==> src/rtl/rx_sequencer.sv <==
// rx_sequencer: oversampling asynchronous serial receiver with a one-deep holding register.
// Define RX_PARITY_CHECK_EN to add an even-parity bit between the data bits and the stop bit.
module rx_sequencer #(
    parameter int OVERSAMPLE = 16,
    parameter int DATA_BITS  = 8
) (
    input  logic       clk,
    input  logic       rst,
    input  logic       enable,
    input  logic       rxd,
    output logic       shift,
    output logic [7:0] data,
    output logic       valid,
    input  logic       ack,
    output logic       frame_err,
    output logic       overrun,
    output logic       parity_err,
    output logic       busy
);

    localparam int TICK_W = $clog2(OVERSAMPLE);
    localparam int IDX_W  = (DATA_BITS > 1) ? $clog2(DATA_BITS) : 1;

    localparam logic [TICK_W-1:0] TICK_HALF = TICK_W'(OVERSAMPLE / 2 - 1);
    localparam logic [TICK_W-1:0] TICK_LAST = TICK_W'(OVERSAMPLE - 1);
    localparam logic [IDX_W-1:0]  IDX_LAST  = IDX_W'(DATA_BITS - 1);

    localparam logic [2:0] S_IDLE   = 3'd0;
    localparam logic [2:0] S_START  = 3'd1;
    localparam logic [2:0] S_DATA   = 3'd2;
    localparam logic [2:0] S_STOP   = 3'd3;
`ifdef RX_PARITY_CHECK_EN
    localparam logic [2:0] S_PARITY = 3'd4;
`endif

    // Line synchronizer plus one extra flop for falling-edge detection.
    logic sync_reg;
    logic rxs_reg;
    logic rxs_prev_reg;
    logic fall;

    always_ff @(posedge clk or negedge rst) begin
        if (!rst) begin
            sync_reg     <= 1'b1;
            rxs_reg      <= 1'b1;
            rxs_prev_reg <= 1'b1;
        end else begin
            sync_reg     <= rxd;
            rxs_reg      <= sync_reg;
            rxs_prev_reg <= rxs_reg;
        end
    end

    assign fall = rxs_prev_reg & ~rxs_reg;

    logic [2:0]           state_reg, state_next;
    logic [TICK_W-1:0]    tick_reg, tick_next;
    logic [IDX_W-1:0]     idx_reg, idx_next;
    logic [DATA_BITS-1:0] sr_reg, sr_next;
    logic                 shift_reg, shift_next;
    logic                 frame_done;
    logic [DATA_BITS-1:0] sr_shifted;
    logic [7:0]           sr_ext;
    logic                 perr;

    // LSB-first: each new sample enters at the top and the word moves down.
    generate
        for (genvar gi = 0; gi < DATA_BITS - 1; gi++) begin : g_sr
            assign sr_shifted[gi] = sr_reg[gi+1];
        end
    endgenerate
    assign sr_shifted[DATA_BITS-1] = rxs_reg;

    always_comb begin
        sr_ext = 8'd0;
        sr_ext[DATA_BITS-1:0] = sr_reg;
    end

`ifdef RX_PARITY_CHECK_EN
    logic par_reg, par_next;
    assign perr = ^{sr_reg, par_reg};
`else
    assign perr = 1'b0;
`endif

    always_comb begin
        state_next = state_reg;
        tick_next  = tick_reg;
        idx_next   = idx_reg;
        sr_next    = sr_reg;
        shift_next = 1'b0;
        frame_done = 1'b0;
`ifdef RX_PARITY_CHECK_EN
        par_next   = par_reg;
`endif
        if (!enable) begin
            state_next = S_IDLE;
            tick_next  = '0;
            idx_next   = '0;
            sr_next    = '0;
        end else begin
            case (state_reg)
                S_IDLE: begin
                    tick_next = '0;
                    if (fall) begin
                        state_next = S_START;
                    end
                end
                S_START: begin
                    if (tick_reg == TICK_HALF) begin
                        tick_next  = '0;
                        idx_next   = '0;
                        state_next = rxs_reg ? S_IDLE : S_DATA;
                    end else begin
                        tick_next = tick_reg + 1'b1;
                    end
                end
                S_DATA: begin
                    if (tick_reg == TICK_LAST) begin
                        tick_next  = '0;
                        sr_next    = sr_shifted;
                        shift_next = 1'b1;
                        if (idx_reg == IDX_LAST) begin
                            idx_next = '0;
`ifdef RX_PARITY_CHECK_EN
                            state_next = S_PARITY;
`else
                            state_next = S_STOP;
`endif
                        end else begin
                            idx_next = idx_reg + 1'b1;
                        end
                    end else begin
                        tick_next = tick_reg + 1'b1;
                    end
                end
`ifdef RX_PARITY_CHECK_EN
                S_PARITY: begin
                    if (tick_reg == TICK_LAST) begin
                        tick_next  = '0;
                        par_next   = rxs_reg;
                        state_next = S_STOP;
                    end else begin
                        tick_next = tick_reg + 1'b1;
                    end
                end
`endif
                S_STOP: begin
                    if (tick_reg == TICK_LAST) begin
                        tick_next  = '0;
                        frame_done = 1'b1;
                        // A start edge coinciding with completion must not be lost.
                        state_next = fall ? S_START : S_IDLE;
                    end else begin
                        tick_next = tick_reg + 1'b1;
                    end
                end
                default: begin
                    state_next = S_IDLE;
                    tick_next  = '0;
                    idx_next   = '0;
                end
            endcase
        end
    end

    always_ff @(posedge clk or negedge rst) begin
        if (!rst) begin
            state_reg <= S_IDLE;
            tick_reg  <= '0;
            idx_reg   <= '0;
            sr_reg    <= '0;
            shift_reg <= 1'b0;
`ifdef RX_PARITY_CHECK_EN
            par_reg   <= 1'b0;
`endif
        end else begin
            state_reg <= state_next;
            tick_reg  <= tick_next;
            idx_reg   <= idx_next;
            sr_reg    <= sr_next;
            shift_reg <= shift_next;
`ifdef RX_PARITY_CHECK_EN
            par_reg   <= par_next;
`endif
        end
    end

    logic [7:0] data_reg;
    logic       valid_reg;
    logic       frame_err_reg;
    logic       overrun_reg;
    logic       parity_err_reg;

    // Holding register: a completed frame loads only if the previous one is gone or leaving.
    always_ff @(posedge clk or negedge rst) begin
        if (!rst) begin
            data_reg       <= 8'd0;
            valid_reg      <= 1'b0;
            frame_err_reg  <= 1'b0;
            overrun_reg    <= 1'b0;
            parity_err_reg <= 1'b0;
        end else begin
            if (frame_done && (!valid_reg || ack)) begin
                data_reg       <= sr_ext;
                valid_reg      <= 1'b1;
                frame_err_reg  <= ~rxs_reg;
                parity_err_reg <= perr;
            end else if (valid_reg && ack) begin
                valid_reg <= 1'b0;
            end

            if (frame_done && valid_reg && !ack) begin
                overrun_reg <= 1'b1;
            end else if (valid_reg && ack) begin
                overrun_reg <= 1'b0;
            end
        end
    end

    assign shift      = shift_reg;
    assign data       = data_reg;
    assign valid      = valid_reg;
    assign frame_err  = frame_err_reg;
    assign overrun    = overrun_reg;
`ifdef RX_PARITY_CHECK_EN
    assign parity_err = parity_err_reg;
`else
    assign parity_err = 1'b0;
`endif
    assign busy       = (state_reg != S_IDLE);

endmodule

==> config.mk <==
export PLATFORM = asap7
export DESIGN_NAME = rx_sequencer
export DESIGN_NICKNAME = d
export VERILOG_FILES = /design/src/rtl/rx_sequencer.sv
export SDC_FILE = /design/constraint.sdc
export NUM_CORES = 1
export LEC_CHECK = 0
export BUFFER_PORTS_ARGS = -buffer_cell BUFx2_ASAP7_75t_R
export CORE_UTILIZATION = 38
export CORNER = TC
export CTS_BUF_LIST = BUFx4_ASAP7_75t_R BUFx8_ASAP7_75t_R BUFx16f_ASAP7_75t_R
export DETAILED_ROUTE_END_ITERATION = 8
export GPL_ROUTABILITY_DRIVEN = 0
export SYNTH_ARGS = -nofsm -noshare
export SYNTH_HDL_FRONTEND = slang
export SYNTH_SLANG_ARGS = --single-unit
==> constraint.sdc <==
# times in ps, capacitances in fF
create_clock -name clk -period 240 [get_ports clk]
set_input_delay 12 -clock clk [delete_from_list [all_inputs] [get_ports clk]]
set_output_delay 12 -clock clk [all_outputs]
set_load 1 [all_outputs]
## Yosys cells after proc, flatten, opt, wreduce, memory -nomap -nowiden

Index checks and enable logic that the tools add are counted.

- Bitwise operators: 2
- Reductions and logical operators: 16
- Muxes and demuxes: 29
- Eq/ne operators: 14
- Add/sub/neg operators: 2

Operators with widths:

| cell | number |
|---|---|
| two-way mux 3 bit | 10 |
| two-way mux 8 bit | 3 |
| != test 3 bit, second input constant | 5 |
| two-way mux 4 bit | 3 |
| one-hot mux 3 bit (4 select lines) | 1 |
| two-way mux 1 bit | 9 |
| one-hot mux 3 bit (3 select lines) | 1 |
| one-hot mux 4 bit (2 select lines) | 1 |
| equality test 3 x 2 -> 1 bit, second input constant | 2 |
| AND reduction 5 bit | 1 |
| adder 4 x 1 -> 4 bit, second input constant | 1 |
| equality test 4 x 3 -> 1 bit, second input constant | 1 |
| equality test 4 bit, second input constant | 1 |
| logical AND 1 bit | 4 |
| != test 2 x 1 -> 1 bit, second input constant | 2 |
| nonzero test 2 bit | 2 |
| OR reduction 2 bit | 2 |
| adder 3 x 1 -> 3 bit, second input constant | 1 |
| equality test 3 x 1 -> 1 bit, second input constant | 1 |
| equality test 3 bit, second input constant | 1 |
| zero test 3 bit | 1 |
| AND reduction 3 bit | 1 |
| nonzero test 3 bit | 1 |
| zero test 1 bit | 2 |
| 6 further kinds | 6 |

- Flip-flop bits (word level): 33
- Input bits: 5
- Output and inout port bits: 14
- Logic and storage cells: 75

## Depth between registers and ports, before layout

- Depth after elaboration: 7
- Depth in mapped cells: 6
- Depth with buffers taken out: 4

## Least setup slack after synthesis

Ideal clock, no wire load.

- Kind: register to register
- From: reg tick_reg[1]
- To: reg idx_reg[2]
- Period minus slack after synthesis: 280.3 ps
- Stages on the path, launching flop included: 6
- Arrival time: 252.3 ps
- Slack: -40.3 ps
- Required time: 212.0 ps
- Cell sequence: DFFASRHQNx1 > OR4x2 > OR4x1 > BUFx6f > OR3x1 > OAI21x1

- Cells in the longest elaborated chain, start to end: 3
- Elaborated cells on any way between the ends: 5
- Classes of those cells: eq/ne: 4; reduce/logical: 1

Ends and longest elaborated chain:

| what | line | text |
|---|---|---|
| start: declaration | 57 | `logic [TICK_W-1:0] tick_reg, tick_next;` |
| start signal: assignment | 179 | `tick_reg <= tick_next;` |
| equality test 4 bit / equality test 4 x 3 -> 1 bit (equally long branches) | 119, 110 |  |
| != test 3 bit (no line) | n/a |  |
| AND reduction 3 bit (no line) (*) | n/a |  |
| end signal: assignment | 180 | `idx_reg <= idx_next;` |
| end: declaration | 58 | `logic [IDX_W-1:0] idx_reg, idx_next;` |

Every way passes the cells marked *; elsewhere a longest branch is shown, timed or not.
A chain may end at the register's enable or synchronous reset.

## Worst setup path in the final report

- From: reg tick_reg[0]
- To: reg state_reg[0]

- Cells in the longest elaborated chain, start to end: 3
- Elaborated cells on any way between the ends: 6
- Classes of those cells: eq/ne: 5; reduce/logical: 1

Ends and longest elaborated chain:

| what | line | text |
|---|---|---|
| equality test 4 bit / equality test 4 x 3 -> 1 bit (equally long branches) | 119, 149, 110 |  |
| != test 3 bit (no line) | n/a |  |
| AND reduction 5 bit (no line) (*) | n/a |  |
| end signal: assignment | 178 | `state_reg <= state_next;` |
| end: declaration | 56 | `logic [2:0] state_reg, state_next;` |

Marks and branches as above.

==> results.sh <==
export IMPL_drtIter0Drc=34
export IMPL_swShare=0.320
export IMPL_hp_class="in2reg"
export IMPL_rrSetupSlack_ps=-11
export IMPL_clock_latency_ps=55
export IMPL_die_area_um2=94.1
export IMPL_setup_tns_ps=-80.6
export IMPL_grt_pass1_wl_um=680
export IMPL_pwr_share_seq=0.431
export IMPL_grt_pass1_vias=1474
export IMPL_finalNetCount=225
export IMPL_ios=19
export IMPL_worst_slew_pin_slew_ps=65.0
export IMPL_path_class="reg2reg"
export IMPL_cts_max_path_buffers=2
export IMPL_cts_tree="built"
export IMPL_ir_worst_vdd_uv=2770
export IMPL_ys_seq_area_frac=0.538
export IMPL_track_usage=0.0560
export IMPL_netlist_instances=140
export IMPL_cp_max_fo=4
export IMPL_power_switching_mw=0.0815
export IMPL_fmax_ghz=3.98
export IMPL_syn_area_um2=22.5
export IMPL_wl_um=413
export IMPL_clkSinkCount=32
export IMPL_final_layout_size_suffix_gt1_frac=0.385
export IMPL_post_route_period_util=1.05
export IMPL_core_um2=58.0
export IMPL_yosysWarnings=1
export IMPL_fillers=311
export IMPL_status="complete, but fails checks"
export IMPL_crit_path_end_kind="flop"
export IMPL_dieWidth_um=9.70
export IMPL_combPwrFrac=0.162
export IMPL_ys_ff_latch=32
export IMPL_port_buffer_count=17
export IMPL_required_ps=292
export IMPL_remaining_drc_errors=0
export IMPL_final_cell_mix="DFFASRHQNx1, TIEHIx1, BUFx2"
export IMPL_worstPathArrival_ps=303
export IMPL_r2r_start="tick_reg[0]"
export IMPL_power_static_leakage_nw=24.9
export IMPL_synth_top_area_share=0.538
export IMPL_endpoint="state_reg[0]"
export IMPL_postSynthAreaPerCell_um2=0.161
export IMPL_crit_start="tick_reg[0]"
export IMPL_r2r_end="state_reg[0]"
export IMPL_hold_violations=0
export IMPL_cts_root_buf="BUFx4"
export IMPL_p_per_area_mw_per_mm2=8460
export IMPL_p_int_mw=0.173
export IMPL_crit_path_start_kind="flop"
export IMPL_yosys_area_top_type="DFFASRHQNx1"
export IMPL_rsz0062_at_grt="true"
export IMPL_rows=28
export IMPL_final_setup_worst_slack_ps=-11.5
export IMPL_p_clk_frac=0.407
export IMPL_insertedDiodeCount=0
export IMPL_slew_headroom=0.797
export IMPL_die_h_um=9.70
export IMPL_ant_nets=0
export IMPL_maxCapViolations=0
export IMPL_hold_depth=3
export IMPL_violations="negative setup slack"
export IMPL_finalSetupViolations=18
export IMPL_overflow=0
export IMPL_synth_area_top_cells="DFFASRHQNx1, OAI22x1, AOI21x1"
export IMPL_finClkSkew_ps=3.25
export IMPL_timing_max_transition_violations_final=0
export IMPL_avgRoutedWirePerCell_um=1.49
export IMPL_worstRegToRegCells=5
export IMPL_initial_utilization=0.389
export IMPL_grt_max_degree=21
export IMPL_routed_via_density=5.64
export IMPL_path_clk_slew_ps=21
export IMPL_cts_buffers=5
export IMPL_period_minus_slack_ps=251
export IMPL_hpwl_um=292
export IMPL_yosysUniqueCellTypes=31
export IMPL_syn_to_final_growth_pct=33.5
export IMPL_drt_pass1_iterations=2
export IMPL_ctsHtreeMaxLevel=2
export IMPL_finalPower_mw=0.255
export IMPL_vias=1562
==> power groups by stage <==
stage | Combinational, mW | Clock [mW] | Sequential (mW)
after detailed placement | 0.0368 | 0 | 0.113
final | 0.0414 | 0.104 | 0.110
after floorplan | 0.0272 | 0 | 0.112
after CTS | 0.0410 | 0.105 | 0.110
after global placement | 0.0364 | 0 | 0.113
after global routing | 0.0433 | 0.109 | 0.110
==> area by class of cell <==
type                            instances  area (um^2)  area share
Sequential cell                        32         12.1       0.403
Multi-Input combinational cell         77         9.04       0.300
Timing Repair Buffer                   49         4.14       0.138
Tap cell                               56         1.63      0.0543
Tie cell                               33         1.44      0.0480
Inverter                               22        0.962      0.0320
Clock buffer                            6        0.612      0.0203
Clock inverter                          2        0.131     0.00436
==> how the worst min path moves through the flow <==
stage	from	to	slack, ps
after floorplan	rst	rxs_prev_reg	-15
after global placement	rxd	sync_reg	18
after detailed placement	rxd	sync_reg	17
after CTS	ack	overrun	0.3
after global routing	enable	tick_reg[0]	0.8
final	enable	tick_reg[1]	0.8
==> cells by family (layout without fill, tap and decap cells) <==
logic type | after synthesis | after routing | synth area share
AO/OA/AOI/OAI | 37 | 37 | 0.207
buffers and inverters | 29 | 79 | 0.0750
flip-flops | 32 | 32 | 0.538
AND/OR/NAND/NOR | 39 | 39 | 0.169
other | 2 | 33 | 0.00388
XOR/XNOR | 1 | 1 | 0.00712
==> critical path, cell delays in order (launching register included) <==
cell,delay [ps]
DFFASRHQNx1,64
BUFx3,27
OR5x1,49
OA211x2,41
AO221x2,36
AO32x1,31
==> cell usage after synthesis <==
cell type	n
AO32x1	3
NAND2x1	2
OR3x1	5
OR5x1	2
BUFx6f	3
AO21x1	1
OA211x2	2
OR4x2	2
NOR2x1	1
XOR2x2	1
OAI21x1	5
NAND2x2	1
OA31x2	1
BUFx2	4
NOR2x2	1
AND2x4	1
AOI21x1	10
OR2x2	1
AOI22x1	2
AND2x2	13
DFFASRHQNx1	32
NOR3x1	1
INVx1	22
AND3x1	7
TIELOx1	1
AO221x2	1
AO21x2	1
OA21x2	3
TIEHIx1	1
OAI22x1	8
OR4x1	2
==> per-stage QoR <==
| step | util | std cells | instance area, um^2 | worst slack (ps) | hold WS, ps |
|---|---|---|---|---|---|
| after floorplan | - | 171 | 24.3 | -34.9 | -14.7 |
| after global placement | 0.485 | 254 | 28.1 | -26.1 | 17.6 |
| after detailed placement | 0.485 | 254 | 28.1 | -31.2 | 17.5 |
| after CTS | 0.515 | 274 | 29.8 | -10.0 | 0.262 |
| after global routing | 0.519 | 277 | 30.1 | -14.8 | 0.823 |
| final | 0.519 | 277 | 30.1 | -11.5 | 0.804 |
==> per-layer routing <==
metal | vias to the layer above | wire length [um] | global-route usage
M2 | 894 | 158 | 0.111
M6 | 0 | 0 | 0
M4 | 10 | 26 | 0.0245
M1 | 600 | - | -
M7 | - | 0 | 0
M5 | 0 | 9 | 0.0176
M3 | 58 | 218 | 0.119
==> timing repair <==
action | CTS | global route
resized for setup | 1 | 0
setup buffers | 4 | 2
endpoints found under the setup margin | 23 | 22
hold buffers | 8 | 1
pin swaps | 4 | 7
endpoints found under the hold margin | 15 | 2
Note: power is estimated with default switching activity, not from simulation.
